--- config.mk ---
export PLATFORM = asap7
export DESIGN_NAME = pipe_hazard_ctrl
export DESIGN_NICKNAME = d
export VERILOG_FILES = /design/src/rtl/pipe_ctrl_pkg.sv /design/src/rtl/btn_sync_edge.sv /design/src/rtl/pipe_hazard_ctrl.sv
export SDC_FILE = /design/constraint.sdc
export NUM_CORES = 1
export LEC_CHECK = 0
export BUFFER_PORTS_ARGS = -buffer_cell BUFx3_ASAP7_75t_R
export CORE_MARGIN = 1
export CORE_UTILIZATION = 40
export CORNER = BC
export DETAILED_ROUTE_END_ITERATION = 7
export PLACE_DENSITY = 0.66
export SYNTH_ARGS = -nofsm -noshare
export SYNTH_HDL_FRONTEND = slang
export SYNTH_SLANG_ARGS = --single-unit
--- constraint.sdc ---
# times in ps, capacitances in fF
create_clock -name clock -period 175 [get_ports clock]
set_clock_uncertainty 5 [all_clocks]
set_input_delay 0 -clock clock [delete_from_list [all_inputs] [get_ports clock]]
set_output_delay 0 -clock clock [all_outputs]
set_load 1 [all_outputs]
--- src/rtl/pipe_ctrl_pkg.sv ---
// Shared types and constants for the SIMPLE pipeline sequencer.
package pipe_ctrl_pkg;

    typedef enum logic [2:0] {
        ST_IDLE  = 3'd0,
        ST_RUN   = 3'd1,
        ST_STALL = 3'd2,
        ST_FLUSH = 3'd3,
        ST_DRAIN = 3'd4,
        ST_HALT  = 3'd5
    } state_e;

    localparam logic [1:0] OP1_ALU = 2'b11;
    localparam logic [3:0] OP3_HLT = 4'b1111;
    localparam logic [1:0] OP1_LD  = 2'b00;
    localparam logic [1:0] OP1_ST  = 2'b01;
    localparam logic [4:0] BR_B    = 5'b10100;
    localparam logic [4:0] BR_COND = 5'b10111;

    localparam int unsigned DRAIN_CYCLES = 3;

endpackage

--- src/rtl/btn_sync_edge.sv ---
// Two-flop synchroniser for an asynchronous button level, plus rising-edge detect.
module btn_sync_edge (
    input  logic clock,
    input  logic reset,
    input  logic btn_i,
    output logic rise_o
);

    logic [2:0] sync_q;

    always_ff @(posedge clock or posedge reset) begin
        if (reset) begin
            sync_q <= '0;
        end else begin
            sync_q <= {sync_q[1:0], btn_i};
        end
    end

    // sync_q[1] is the first metastability-safe sample; sync_q[2] is its previous value
    assign rise_o = sync_q[1] & ~sync_q[2];

endmodule

--- src/rtl/pipe_hazard_ctrl.sv ---
// Run/stop, RAW-hazard stall, branch flush and halt sequencing for the 5-stage pipeline.
// Optional single-step from IDLE via the PIPE_SINGLE_STEP_EN macro (adds the step input).
module pipe_hazard_ctrl
    import pipe_ctrl_pkg::*;
#(
    parameter int unsigned NREG_BITS   = 3,
    parameter int unsigned FLUSH_DEPTH = 2,
    parameter int unsigned HAZ_DEPTH   = 2
) (
    input  logic                 clock,
    input  logic                 reset,
    input  logic                 exec,
`ifdef PIPE_SINGLE_STEP_EN
    input  logic                 step,
`endif
    input  logic                 id_rs_en,
    input  logic [NREG_BITS-1:0] id_rs,
    input  logic                 id_rt_en,
    input  logic [NREG_BITS-1:0] id_rt,
    input  logic                 id_halt,
    input  logic                 ex_wr_en,
    input  logic [NREG_BITS-1:0] ex_wr_addr,
    input  logic                 mem_wr_en,
    input  logic [NREG_BITS-1:0] mem_wr_addr,
    input  logic                 br_taken,
    output logic                 pc_en,
    output logic                 ifid_en,
    output logic                 idex_bubble,
    output logic                 flush,
    output logic                 running,
    output logic                 halted
);

    localparam int unsigned FCNT_W = (FLUSH_DEPTH > 1) ? $clog2(FLUSH_DEPTH) : 1;
    localparam logic [FCNT_W-1:0] FLUSH_LOAD = FCNT_W'(FLUSH_DEPTH - 1);
    localparam logic [2:0] DRAIN_LAST = 3'(DRAIN_CYCLES - 1);
    localparam logic CHK_MEM = 1'(HAZ_DEPTH >= 2);

    state_e             state_q, state_d;
    logic [FCNT_W-1:0]  fcnt_q, fcnt_d;
    logic [2:0]         dcnt_q, dcnt_d;
    logic               fpulse_q, fpulse_d;
    logic               exec_rise;
    logic               hz_ex, hz_mem, hz;

    btn_sync_edge u_exec_sync (
        .clock  (clock),
        .reset  (reset),
        .btn_i  (exec),
        .rise_o (exec_rise)
    );

`ifdef PIPE_SINGLE_STEP_EN
    logic step_rise;
    logic step_q, step_d;

    btn_sync_edge u_step_sync (
        .clock  (clock),
        .reset  (reset),
        .btn_i  (step),
        .rise_o (step_rise)
    );
`endif

    // P5 writes on the falling edge, so only P3 and P4 producers can collide with the P2 read
    assign hz_ex  = (id_rs_en & ex_wr_en & (id_rs == ex_wr_addr))
                  | (id_rt_en & ex_wr_en & (id_rt == ex_wr_addr));
    assign hz_mem = CHK_MEM & ((id_rs_en & mem_wr_en & (id_rs == mem_wr_addr))
                             | (id_rt_en & mem_wr_en & (id_rt == mem_wr_addr)));
    assign hz     = hz_ex | hz_mem;

    always_ff @(posedge clock or posedge reset) begin
        if (reset) begin
            state_q  <= ST_IDLE;
            fcnt_q   <= '0;
            dcnt_q   <= '0;
            fpulse_q <= 1'b0;
`ifdef PIPE_SINGLE_STEP_EN
            step_q   <= 1'b0;
`endif
        end else begin
            state_q  <= state_d;
            fcnt_q   <= fcnt_d;
            dcnt_q   <= dcnt_d;
            fpulse_q <= fpulse_d;
`ifdef PIPE_SINGLE_STEP_EN
            step_q   <= step_d;
`endif
        end
    end

    always_comb begin
        state_d     = state_q;
        fcnt_d      = fcnt_q;
        dcnt_d      = dcnt_q;
        fpulse_d    = 1'b0;
`ifdef PIPE_SINGLE_STEP_EN
        step_d      = step_q;
`endif
        pc_en       = 1'b0;
        ifid_en     = 1'b0;
        idex_bubble = 1'b1;
        flush       = 1'b0;
        running     = 1'b0;
        halted      = 1'b0;

        unique case (state_q)
            ST_IDLE: begin
                flush = fpulse_q;
                if (exec_rise) begin
                    state_d = ST_RUN;
`ifdef PIPE_SINGLE_STEP_EN
                end else if (step_rise) begin
                    pc_en   = 1'b1;
                    ifid_en = 1'b1;
                    dcnt_d  = '0;
                    step_d  = 1'b1;
                    state_d = ST_DRAIN;
`endif
                end
            end

            // RUN and STALL share one decision: a stall simply re-checks the hazard each cycle
            ST_RUN, ST_STALL: begin
                running = 1'b1;
                if (br_taken) begin
                    pc_en   = 1'b1;
                    ifid_en = 1'b1;
                    flush   = 1'b1;
                    fcnt_d  = FLUSH_LOAD;
                    state_d = ST_FLUSH;
                end else if (exec_rise || id_halt) begin
                    dcnt_d  = '0;
                    state_d = ST_DRAIN;
                end else if (hz) begin
                    state_d = ST_STALL;
                end else begin
                    pc_en       = 1'b1;
                    ifid_en     = 1'b1;
                    idex_bubble = 1'b0;
                    state_d     = ST_RUN;
                end
            end

            ST_FLUSH: begin
                running = 1'b1;
                pc_en   = 1'b1;
                ifid_en = 1'b1;
                flush   = 1'b1;
                if (exec_rise) begin
                    dcnt_d  = '0;
                    state_d = ST_DRAIN;
                end else if (fcnt_q == '0) begin
                    state_d = ST_RUN;
                end else begin
                    fcnt_d = fcnt_q - FCNT_W'(1);
                end
            end

            ST_DRAIN: begin
                running = 1'b1;
                if (dcnt_q == DRAIN_LAST) begin
`ifdef PIPE_SINGLE_STEP_EN
                    state_d = step_q ? ST_IDLE : ST_HALT;
                    step_d  = 1'b0;
`else
                    state_d = ST_HALT;
`endif
                end else begin
                    dcnt_d = dcnt_q + 3'd1;
                end
            end

            ST_HALT: begin
                halted = 1'b1;
                if (exec_rise) begin
                    fpulse_d = 1'b1;
                    state_d  = ST_IDLE;
                end
            end

            default: begin
                state_d = ST_IDLE;
            end
        endcase

        if (reset) begin
            flush = 1'b1;
        end
    end

endmodule

# Yosys cells after proc, flatten, opt, wreduce, memory -nomap -nowiden
# Cells that the tools add are included.
[op_classes]
add_sub_neg = 2
n_mul = 0
n_div = 0
magnitude_cmp = 0
eq_ne = 20
shifts = 0
muxes = 32
n_bitwise = 13
reduce_logical = 9
[op_table]
columns = ["cell", "n"]
rows = [
  ["$mux W3", 10],
  ["$ne A2 B2 Y1 const B", 9],
  ["$mux W1", 16],
  ["$pmux W3 S5", 1],
  ["$eq A3 B3 Y1", 4],
  ["$and A1 B1 Y1", 9],
  ["$eq A3 B2 Y1 const B", 3],
  ["$pmux W3 S3", 1],
  ["$eq A3 B3 Y1 const B", 2],
  ["$reduce_and A5 Y1", 1],
  ["$pmux W1 S2", 2],
  ["$reduce_and A4 Y1", 1],
  ["$reduce_or A4 Y1", 1],
  ["$add A3 B1 Y3 const B", 1],
  ["$eq A3 B1 Y1 const B", 1],
  ["$logic_not A3 Y1", 1],
  ["$ne A3 B3 Y1 const B", 1],
  ["$or A1 B1 Y1", 3],
  ["$pmux W1 S3", 1],
  ["$reduce_and A3 Y1", 1],
  ["$reduce_bool A3 Y1", 1],
  ["$mux W2", 1],
  ["$reduce_bool A2 Y1", 1],
  ["$reduce_or A2 Y1", 1],
  ["3 further kinds", 3],
]
[totals]
regBits = 11
latch_bits = 0
ram_bits = 0
mem_bits_ro = 0
input_bits = 21
out_inout_bits = 6
wordCells = 81
mem_count = 0

# Depth between registers and ports, before layout
# Gate-level depths: netlist (run 1).
[depth]
word_depth = 8
depth_mapped = 7
mapped_depth_nobuf = 5

# Cells and area by module
# From an unflattened synthesis (run 1), not the netlist that was laid out.
[hier_totals]
cells_unflattened = 100
area_unflattened_um2 = 13.049
[by_module_without_submodules]
columns = ["mod", "instances", "cells_each", "area_each_um2", "seq_area_each_um2"]
rows = [
  ["pipe_hazard_ctrl", 1, 92, 11.562, 3.033],
  ["btn_sync_edge", 1, 8, 1.487, 1.137],
]

# Worst setup path before layout (run 1)
# Ideal clock, no wire load.
[synth_timing]
path_type = "register to register"
start = "register state_q[0]"
end = "register dcnt_q[0]"
setup_time_ps = 15.4
arrival_time_ps = 157.1
required_time_ps = 154.6
setup_slack_ps = -2.6
stages_incl_launch_ff = 8
path_buffers = 2
synth_period_minus_slack_ps = 177.6
path_cell_list = "DFFASRHQNx1 > BUFx6f > NAND2x2 > OR2x2 > BUFx6f > OA21x2 > OR5x1 > OAI21x1"
[synth_between]
elab_chain_cells = 4
word_cells_on_any_way = 12
classes_between = "8 x eq/ne; 1 x mux; 3 x reduce/logical"
[synth_lines]
columns = ["element", "line_no", "source"]
rows = [
  ["from (decl)", "pipe_hazard_ctrl.sv:39", "state_e state_q, state_d;"],
  ["from (signal assigned)", "pipe_hazard_ctrl.sv:82", "state_q <= state_d;"],
  ["$eq A3 B1 Y1 / $eq A3 B2 Y1 (equally long branches)", "pipe_hazard_ctrl.sv:107", "unique case (state_q)"],
  ["$reduce_or A2 Y1", "pipe_hazard_ctrl.sv:107", ""],
  ["$ne A2 B2 Y1 (no source line) / $reduce_bool A3 Y1 (equally long branches)", "n/a", ""],
  ["$reduce_and A5 Y1 (no source line)", "n/a", ""],
  ["to (signal assigned)", "pipe_hazard_ctrl.sv:84", "dcnt_q <= dcnt_d;"],
  ["to (decl)", "pipe_hazard_ctrl.sv:41", "logic [2:0] dcnt_q, dcnt_d;"],
]
# Parallel ways exist; a longest one is shown, timed or not.
# A chain may end at the register's enable or synchronous reset.

# Worst setup path after layout (run 1)
# Ends and elaborated chain as after synthesis.

==> flow_metrics.env, run 1 <==
export IMPL_portBuffers=26
export IMPL_cts_root_buf="BUFx2"
export IMPL_clk_pin_slew_ps=17
export IMPL_fmax_mhz=5450
export IMPL_worst_slack_ps=-8.60
export IMPL_tightest_slew_ps=69.1
export IMPL_vias_per_cell=5.73
export IMPL_finalNetCount=185
export IMPL_leakagePower_nw=12.0
export IMPL_synthTopCellsByArea="DFFASRHQNx1 30%, XOR2x2 14%, NAND2x1 5.7%"
export IMPL_crit_type="register to register"
export IMPL_cp_end_kind="register"
export IMPL_route_detailed_drc=0
export IMPL_p_per_area_nw_per_um2=38300
export IMPL_grt_use_total_pct=6.25
export IMPL_synth_flop_cell="DFFASRHQNx1"
export IMPL_syn_inst=104
export IMPL_startpoint_type="register"
export IMPL_critical_path_arrival_ps=195
export IMPL_outcome="complete, but fails checks"
export IMPL_clock_latency_ps=31
export IMPL_fillerInstances=186
export IMPL_min_delay_path_depth=4
export IMPL_hold_violations=0
export IMPL_die_area_um2=62.3
export IMPL_vias=1174
export IMPL_hold_class="input pin to register"
export IMPL_drv_max_cap_violation_count=0
export IMPL_cts_made_buffers=3
export IMPL_synth_top_cell_by_area="DFFASRHQNx1"
export IMPL_netlist_top_cells_count="12 x INVx1, 12 x XOR2x2, 11 x DFFASRHQNx1, 9 x NAND2x1"
export IMPL_synth_async_reset_ratio_pct=100
export IMPL_die_w_um=7.89
export IMPL_failed_checks="setup timing"
export IMPL_multi_input_area_um2=8.66
export IMPL_wl_per_cell_um=1.41
export IMPL_min_period_over_period_pct=105
export IMPL_yosys_warnings=1
export IMPL_period_needed_ps=184
export IMPL_grt_pass1_vias=1222
export IMPL_yosysUniqueCellTypes=32
export IMPL_core_area_um2=33.1
export IMPL_drive_gt1_share_pct=54.0
export IMPL_ys_ff_latch=11
export IMPL_syn_avg_cell_area_um2=0.134
export IMPL_io_pins=27
export IMPL_rsz0062_at_grt="yes"
export IMPL_worst_r2r_path_depth=6
export IMPL_syn_area_um2=13.9
export IMPL_dp_hpwl_um=222
export IMPL_required_ps=186
export IMPL_overflow=0
export IMPL_rows=21
export IMPL_diodes=0
export IMPL_dp_slack_ps=1.69
export IMPL_maxSlewHeadroom_pct=78.4
export IMPL_clkSinkCount=11
export IMPL_first_pass_iters=2
export IMPL_fin_util_pct=60.0
export IMPL_h_tree_depth=1
export IMPL_syn2layout_area_growth_pct=42.7
export IMPL_vdd_drop_max_v=0.0248
export IMPL_die_h_um=7.89
export IMPL_wl_um=289
export IMPL_grt_max_degree=13
export IMPL_start_util_pct=42.0
export IMPL_netlist_area_leader_share_pct=30.0
export IMPL_cts_tree="built"
export IMPL_postRouteAntennaNets=0
export IMPL_drt_initial_drc_count=63
export IMPL_cts_max_path_buffers=2
export IMPL_regArea_um2=4.17
export IMPL_slew_viol_final=0
export IMPL_cp_max_fo=4
export IMPL_synth_seq_area_share_pct=30.0
export IMPL_place_gp_congestion=0.497
export IMPL_grt_first_pass_wirelength_um=487
export IMPL_setup_viol=7
[area by class of cell]
type / count / share of cell area (%)
Timing Repair Buffer: 50 / 22.0
Inverter: 14 / 3.24
Clock buffer: 4 / 1.47
Tap cell: 42 / 6.18
Tie cell: 11 / 2.43
Multi-Input combinational cell: 73 / 43.7
Sequential cell: 11 / 21.0
[cells in the final DEF (no fill, tap or decap), drive strengths merged]
cell / Yosys / routed
AO32: 1 / 1
AO21: 4 / 4
OR3: 3 / 3
MAJ: 1 / 1
AND3: 5 / 5
AO221: 3 / 3
OR4: 5 / 5
XNOR2: 1 / 1
INV: 14 / 14
AOI211: 1 / 1
AO22: 1 / 1
XOR2: 13 / 13
OA211: 3 / 3
OA21: 4 / 4
AOI21: 1 / 1
TIEHI: 1 / 11
DFFASRHQN: 11 / 11
AND4: 3 / 3
NOR3: 1 / 1
OR5: 2 / 2
NOR2: 1 / 1
AND2: 4 / 4
OAI21: 2 / 2
AO33: 1 / 1
NAND2: 10 / 10
BUF: 5 / 54
OR2: 2 / 2
OAI22: 1 / 1
[path summary, 6_finish.rpt]
check | from | endpoint | slack [ps]
setup / recovery | state_q[0] | dcnt_q[0] | -9
hold / removal | id_halt | state_q[1] | 0.2
setup reg to reg | state_q[0] | dcnt_q[0] | -9
hold reg to reg | u_exec_sync.sync_q[0] | u_exec_sync.sync_q[1] | 26
max in group asynchronous | reset | u_exec_sync.sync_q[0] | 148
min in group asynchronous | reset | state_q[1] | 1
[kinds of logic (layout without fill, tap and decap cells)]
family / count (synthesis) / in the layout / synth area share (%)
DFF: 11 / 11 / 30.0
xor gates and xnor gates: 14 / 14 / 16.3
and+or+nand+nor: 36 / 36 / 24.9
buffers and inverters: 19 / 68 / 8.81
adders and majority gates: 1 / 1 / 0.944
other: 1 / 11 / 0.315
AOI/OAI and AO/OA: 22 / 22 / 18.8
[metrics by stage]
stage	power [W]	hold WS, ps	cell area, um^2	setup TNS, ps	instances
floorplan	0.000525	-15.0	14.3	0	114
global placement	0.000627	-4.79	18.1	0	185
detailed placement	0.000629	-4.74	18.1	0	185
CTS	0.000737	0.335	19.7	-69.3	205
global route	0.000789	0.260	19.8	-78.3	205
finish	0.000760	0.241	19.8	-34.3	205
[metal layers]
layer | routed length, um | GRT usage (%) | part of all wire, % | vias to the layer above
M7 | 0 | 0 | 0 | -
M6 | 0 | 0 | 0 | 0
M3 | 149 | 13.4 | 52 | 55
M4 | 19 | 2.15 | 6.6 | 26
M2 | 95 | 11.6 | 33 | 626
M5 | 25 | 3.46 | 8.7 | 0
M1 | - | - | - | 467
[power breakdown]
part,internal (W),switching [W]
sequential,0.000117,0.0000246
clock,0.0000303,0.0000338
combinational,0.000306,0.000248
[sequential cells by signal, summed over array words and instances (netlist names)]
| name | flops |
|---|---|
| u_exec_sync.sync_q | 3 |
| fcnt_q | 1 |
| state_q | 3 |
| fpulse_q | 1 |
| dcnt_q | 3 |
[repair_timing]
item / CTS / global route
setup buffers: 7 / 1
gates resized for setup: 2 / 3
pin swaps: 5 / 2
hold endpoints to repair: 14 / 0
hold buffers: 9 / 0
setup endpoints to repair: 7 / 10
[critical path, stage by stage, from the launching register on]
cell and delay (ps):
DFFASRHQNx1 54, BUFx3 20, NAND2x2 9, OR2x2 20
OA21x2 22, OR5x1 31, OAI21x1 7
No activity file was read; power rests on OpenSTA's default activity.
==> run 2, diff against run 1 <==
--- a/config.mk
+++ b/config.mk
@@ -5,6 +5,7 @@
 export SDC_FILE = /design/constraint.sdc
 export NUM_CORES = 1
 export LEC_CHECK = 0
+export ABC_AREA = 1
 export BUFFER_PORTS_ARGS = -buffer_cell BUFx3_ASAP7_75t_R
 export CORE_MARGIN = 1
 export CORE_UTILIZATION = 40
==> run 2 against run 1 <==
The flow still finishes with violations (setup timing). Critical path type is now register to output pin. Non-clock buffer count grew 5. Die area is 3.4% higher. Largest cell class unchanged. Setup slack worse by 8.1 ps. Synthesized cell count increased by 12%. Worst hold slack better by 1.6 ps. Combinational power rose by 6.3%. Wire length down 4.2%. Power rose by 7.1%. Fmax shrank 4.2%.
==> flow_metrics.env, run 2 <==
export IMPL_clkSinkCount=11
export IMPL_rows=22
export IMPL_syn_inst=116
export IMPL_stdcell_count=227
export IMPL_drive_gt1_share_pct=49.2
export IMPL_netlist_area_leader_share_pct=28.7
export IMPL_r2r_start="state_q[0]"
export IMPL_netlist_top_cells_count="20 x NAND2x1, 17 x INVx1, 17 x NOR2x1, 13 x XOR2x2, 12 x OAI21x1"
export IMPL_hold_worst_slack_ps=1.86
export IMPL_fin_area_um2=21.7
export IMPL_leakagePower_nw=13.5
export IMPL_syn_area_um2=14.5
export IMPL_crit_chain="BUFx3, NAND2x2, AND2x4, NAND2x2, NOR2x1, NAND2x1, OR2x2, BUFx3"
export IMPL_p_per_area_nw_per_um2=37500
export IMPL_ys_ff_latch=11
export IMPL_place_gp_congestion=0.481
export IMPL_min_period_over_period_pct=110
export IMPL_dp_hpwl_um=235
export IMPL_grt_pass1_vias=1205
export IMPL_critPathMaxStageDelay_ps=45
export IMPL_postRouteAntennaNets=0
export IMPL_synth_seq_area_share_pct=28.7
export IMPL_cts_max_path_buffers=2
export IMPL_critical_path_arrival_ps=187
export IMPL_syn_avg_cell_area_um2=0.125
export IMPL_grt_max_degree=12
export IMPL_die_area_um2=64.4
export IMPL_layout_commonest_cell="BUFx3"
export IMPL_cts_tree="built"
export IMPL_worst_slack_ps=-16.7
export IMPL_start_util_pct=40.8
export IMPL_drt_initial_drc_count=6
export IMPL_cp_max_fo=3
export IMPL_vias_per_cell=4.98
export IMPL_clk_pin_slew_ps=16
export IMPL_clock_latency_ps=31
export IMPL_finalNetCount=205
export IMPL_h_tree_depth=1
export IMPL_core_area_um2=35.6
export IMPL_wl_um=277
export IMPL_route_detailed_drc=0
export IMPL_startpoint_type="register"
export IMPL_rsz0062_at_grt="yes"
export IMPL_io_pins=27
export IMPL_syn2layout_area_growth_pct=49.6
export IMPL_overflow=0
export IMPL_setup_viol=9
export IMPL_slew_viol_final=0
export IMPL_crit_slowest_cell="DFFASRHQNx1"
export IMPL_outcome="complete, but fails checks"
export IMPL_synth_top_cell_by_area="DFFASRHQNx1"
export IMPL_synth_flop_cell="DFFASRHQNx1"
export IMPL_fmax_mhz=5220
export IMPL_grt_first_pass_wirelength_um=491
export IMPL_cts_root_buf="BUFx2"
export IMPL_dpl_cell_area_um2=19.6
export IMPL_r2r_end="dcnt_q[1]"
export IMPL_vias=1131
export IMPL_drv_max_cap_violation_count=0
export IMPL_wl_per_cell_um=1.22
export IMPL_tightest_slew_ps=68.9
export IMPL_maxSlewHeadroom_pct=78.5
export IMPL_power_w=0.000814
export IMPL_hold_class="input pin to async pin"
export IMPL_failed_checks="setup timing"
export IMPL_dp_cells=206
export IMPL_yosys_warnings=1
export IMPL_synthTopCellsByArea="DFFASRHQNx1 29%, XOR2x2 14%, NAND2x1 12%"
export IMPL_diodes=0
export IMPL_yosysUniqueCellTypes=20
export IMPL_grt_use_total_pct=5.78
export IMPL_hold_violations=0
export IMPL_die_w_um=8.03
export IMPL_cp_end_kind="output pin"
export IMPL_vdd_drop_max_v=0.00761
export IMPL_portBuffers=26
export IMPL_cts_made_buffers=3
export IMPL_rrSetupSlack_ps=-9
export IMPL_crit_type="register to output pin"
export IMPL_period_needed_ps=192
export IMPL_reg_top3="dcnt_q x3, state_q x3, u_exec_sync.sync_q x3"
export IMPL_synth_async_reset_ratio_pct=100
export IMPL_die_h_um=8.03
export IMPL_layout_common_cells="46 x BUFx3, 18 x NAND2x1, 15 x NOR2x1, 14 x INVx1, 13 x XOR2x2"
export IMPL_first_pass_iters=2
export IMPL_yosysMostFrequentCell="NAND2x1"
export IMPL_required_ps=170
export IMPL_worst_r2r_path_depth=10
==> run 2: cell count changes after synthesis, moves of 3 or more <==
cell	change
AND3x1	-5
AO221x1	-3
INVx1	+5
NAND2x1	+11
NAND3x1	+3
NOR2x1	+16
OA211x2	-3
OA21x2	-4
OAI21x1	+10
OR3x1	-3
OR4x1	-4
==> run 2: area by class of cell <==
cell class                      count  area, um^2
Sequential cell                    11        4.17
Tap cell                           44        1.28
Multi-Input combinational cell     82        9.54
Tie cell                           11       0.481
Fill cell                         198        13.9
Timing Repair Buffer               55        4.83
Inverter                           20       0.977
Clock buffer                        4       0.452
==> run 2: repair_timing <==
| action | 4_1_cts | 5_1_grt |
|---|---|---|
| setup buffers | 10 | 2 |
| resized for setup | 6 | 1 |
| pin swaps | 8 | 7 |
| endpoints found under the hold margin | 13 | 0 |
| hold buffers | 7 | 0 |
| setup endpoints to repair | 9 | 10 |
==> run 2: per-layer routing <==
| layer | track usage (%) | vias up | wire length (um) |
|---|---|---|---|
| M7 | 0 | - | 0 |
| M1 | - | 473 | - |
| M2 | 11.5 | 597 | 104 |
| M4 | 2.20 | 23 | 14 |
| M5 | 2.58 | 0 | 19 |
| M3 | 11.9 | 38 | 139 |
| M6 | 0 | 0 | 0 |
==> run 2: cell families after synthesis <==
logic type,count (synthesis),synth area share [%]
AND/OR/NAND/NOR,52,35.7
buffers and inverters,22,7.83
AO/OA/AOI/OAI,17,13.1
XOR/XNOR,13,14.4
flip-flops,11,28.7
other,1,0.301
==> run 2: where the power goes <==
group	internal, W	switching [W]	total (W)
sequential	0.000110	0.0000164	0.000126
clock	0.0000613	0.0000360	0.0000974
combinational	0.000292	0.000298	0.000590
total	0.000463	0.000351	0.000814
==> run 2: metrics by stage <==
| step | setup slack, ps | utilization (%) | setup TNS [ps] |
|---|---|---|---|
| final | -16.7 | 61.0 | -91.2 |
| after CTS | -15.2 | 60.9 | -79.5 |
| after floorplan | -4.11 | - | -11.1 |
| after global placement | -1.22 | 54.9 | -2.71 |
| after global routing | -23.2 | 61.0 | -142 |
| after detailed placement | -5.25 | 54.9 | -15.1 |
==> run 2: how the worst max path moves through the flow <==
stage          cells past startpoint     endpoint  startpoint
2_1_floorplan                      8    dcnt_q[0]  state_q[1]
3_3_place_gp                       8    dcnt_q[0]  state_q[0]
3_5_place_dp                       7   state_q[0]  state_q[0]
4_1_cts                            8  idex_bubble  state_q[0]
5_1_grt                            8  idex_bubble  state_q[0]
6_report                           8  idex_bubble  state_q[0]
==> run 2: critical path: cells and delay by family, from the launching register on <==
kind / cells / cell delay (ps)
AND/OR/NAND/NOR: 6 / 82
flip-flops: 1 / 44
buffers and inverters: 2 / 28
==> run 3, diff against run 2 <==
==> constraint.sdc (replaced) <==
# times in ps, capacitances in fF
create_clock -name clock -period 175 [get_ports clock]
set_clock_uncertainty 5 [all_clocks]
set_input_delay 8.75 -clock clock [delete_from_list [all_inputs] [get_ports clock]]
set_output_delay 8.75 -clock clock [all_outputs]
set_load 1 [all_outputs]
==> run 3 against run 2 <==
The run still ends with setup timing unresolved. Final cell count is 0.88% lower. Wire length is 0.36% lower. Combinational power decreased by 1%. Via count fell by 1.4%. Non-clock buffer count is 2 lower. Critical path depth is the same. Fmax fell by 6.3%. Utilization is 0.74 points lower. Critical endpoint unchanged. Largest cell class unchanged.
==> flow_metrics.env, run 3 (same netlist as run 2, synthesis figures left out) <==
export IMPL_outcome="complete, but fails checks"
export IMPL_dp_slack_ps=-4.38
export IMPL_setup_tns_ps=-177
export IMPL_rows=22
export IMPL_power_w=0.000775
export IMPL_hold_violations=0
export IMPL_h_tree_depth=1
export IMPL_vias_per_cell=4.96
export IMPL_clkSinkCount=11
export IMPL_cts_made_buffers=3
export IMPL_regArea_um2=4.17
export IMPL_layout_commonest_cell="BUFx3"
export IMPL_cts_tree="built"
export IMPL_start_util_pct=40.8
export IMPL_cp_end_kind="output pin"
export IMPL_overflow=0
export IMPL_die_w_um=8.03
export IMPL_min_period_over_period_pct=117
export IMPL_portBuffers=26
export IMPL_maxSlewHeadroom_pct=77.5
export IMPL_fin_util_pct=60.3
export IMPL_dp_cells=207
export IMPL_drive_gt1_share_pct=48.1
export IMPL_die_h_um=8.03
export IMPL_drv_max_cap_violation_count=0
export IMPL_dp_hpwl_um=225
export IMPL_cts_max_path_buffers=2
export IMPL_reg_top3="dcnt_q x3, state_q x3, u_exec_sync.sync_q x3"
export IMPL_rsz0062_at_grt="yes"
export IMPL_dr_wl_m3_um=138
export IMPL_failed_checks="setup timing"
export IMPL_wl_per_cell_um=1.23
export IMPL_startpoint_type="register"
export IMPL_drt_initial_drc_count=7
export IMPL_layout_common_cells="44 x BUFx3, 19 x NAND2x1, 15 x NOR2x1, 14 x INVx1, 13 x XOR2x2"
export IMPL_wl_um=276
export IMPL_stdcell_count=225
export IMPL_fmax_mhz=4890
export IMPL_p_per_area_nw_per_um2=36100
export IMPL_tightest_slew_ps=72.1
export IMPL_slew_viol_final=0
export IMPL_required_ps=161
export IMPL_place_gp_congestion=0.467
export IMPL_syn2layout_area_growth_pct=47.8
export IMPL_drt_m2_wl_um=96
export IMPL_io_pins=27
export IMPL_critical_path_arrival_ps=191
export IMPL_leakagePower_nw=13.3
export IMPL_period_needed_ps=205
export IMPL_core_area_um2=35.6
export IMPL_route_detailed_drc=0
export IMPL_die_area_um2=64.4
export IMPL_diodes=0
export IMPL_cp_max_fo=3
export IMPL_clk_pin_slew_ps=15
export IMPL_wl_m4_um=20
export IMPL_finalNetCount=203
export IMPL_cts_root_buf="BUFx2"
export IMPL_clock_latency_ps=30
export IMPL_vdd_drop_max_v=0.00968
export IMPL_hold_class="input pin to register"
export IMPL_crit_type="register to output pin"
export IMPL_worst_slack_ps=-29.6
export IMPL_grt_first_pass_wirelength_um=477
export IMPL_fillerInstances=200
export IMPL_multi_input_area_um2=9.48
export IMPL_grt_max_degree=12
export IMPL_setup_viol=9
export IMPL_postRouteAntennaNets=0
export IMPL_first_pass_iters=2
export IMPL_grt_pass1_vias=1178
export IMPL_grt_use_total_pct=5.70
export IMPL_vias=1115
==> run 3: cell count changes in the layout (fill, tap and decap cells not counted), sizes merged <==
| cell | delta |
|---|---|
| BUF | -2 |
==> run 3: area by class of cell <==
class                           instances  area share [%]
Timing Repair Buffer                   53            22.4
Tap cell                               44            5.98
Sequential cell                        11            19.4
Inverter                               20            4.48
Clock buffer                            4            1.36
Tie cell                               11            2.24
Multi-Input combinational cell         82            44.2
==> run 3: worst max-delay path, stage by stage, from the launching register on <==
cell and delay, ps:
DFFASRHQNx1 46, BUFx3 17, NAND2x2 8, AND2x4 19, NAND2x2 12, NOR2x1 13
NAND2x1 15, OR2x2 17, BUFx3 12
==> run 3: final timing paths <==
path,start,endpoint,slack [ps],cells after the start
setup / recovery,state_q[0],idex_bubble,-30,8
hold / removal,exec,u_exec_sync.sync_q[0],7,4
setup reg to reg,state_q[0],dcnt_q[0],-15,9
hold reg to reg,u_exec_sync.sync_q[0],u_exec_sync.sync_q[1],27,1
max in group asynchronous,reset,fcnt_q,138,4
min in group asynchronous,reset,state_q[1],11,4
==> run 3: what timing repair did <==
item / 4_1_cts / 5_1_grt
gates cloned: 0 / 0
endpoints found under the hold margin: 12 / 0
setup buffers: 8 / 2
hold buffers: 5 / 0
endpoints found under the setup margin: 8 / 10
resized for setup: 4 / 2
pin swaps: 8 / 5
==> run 3: metal layers <==
metal	part of all wire (%)	vias to the layer above	GRT usage, %
M7	0	-	0
M6	0	0	0
M5	8.0	0	2.91
M4	7.2	22	2.27
M3	50	46	11.5
M2	35	578	11.1
M1	-	469	-
==> run 3: power by group <==
| group | switching (W) | total, W | internal (W) |
|---|---|---|---|
| clock | 0.0000317 | 0.0000619 | 0.0000303 |
| sequential | 0.0000209 | 0.000131 | 0.000110 |
| combinational | 0.000290 | 0.000582 | 0.000292 |
| total | 0.000343 | 0.000775 | 0.000432 |
==> run 3: stage by stage <==
| step | cell area, um^2 | hold slack [ps] |
|---|---|---|
| 5_1_grt | 21.5 | 6.59 |
| 6_report | 21.5 | 7.34 |
| 4_1_cts | 21.3 | 6.55 |
| 2_1_floorplan | 15.1 | -6.22 |
| 3_5_place_dp | 19.8 | 4.05 |
| 3_3_place_gp | 19.8 | 4.03 |
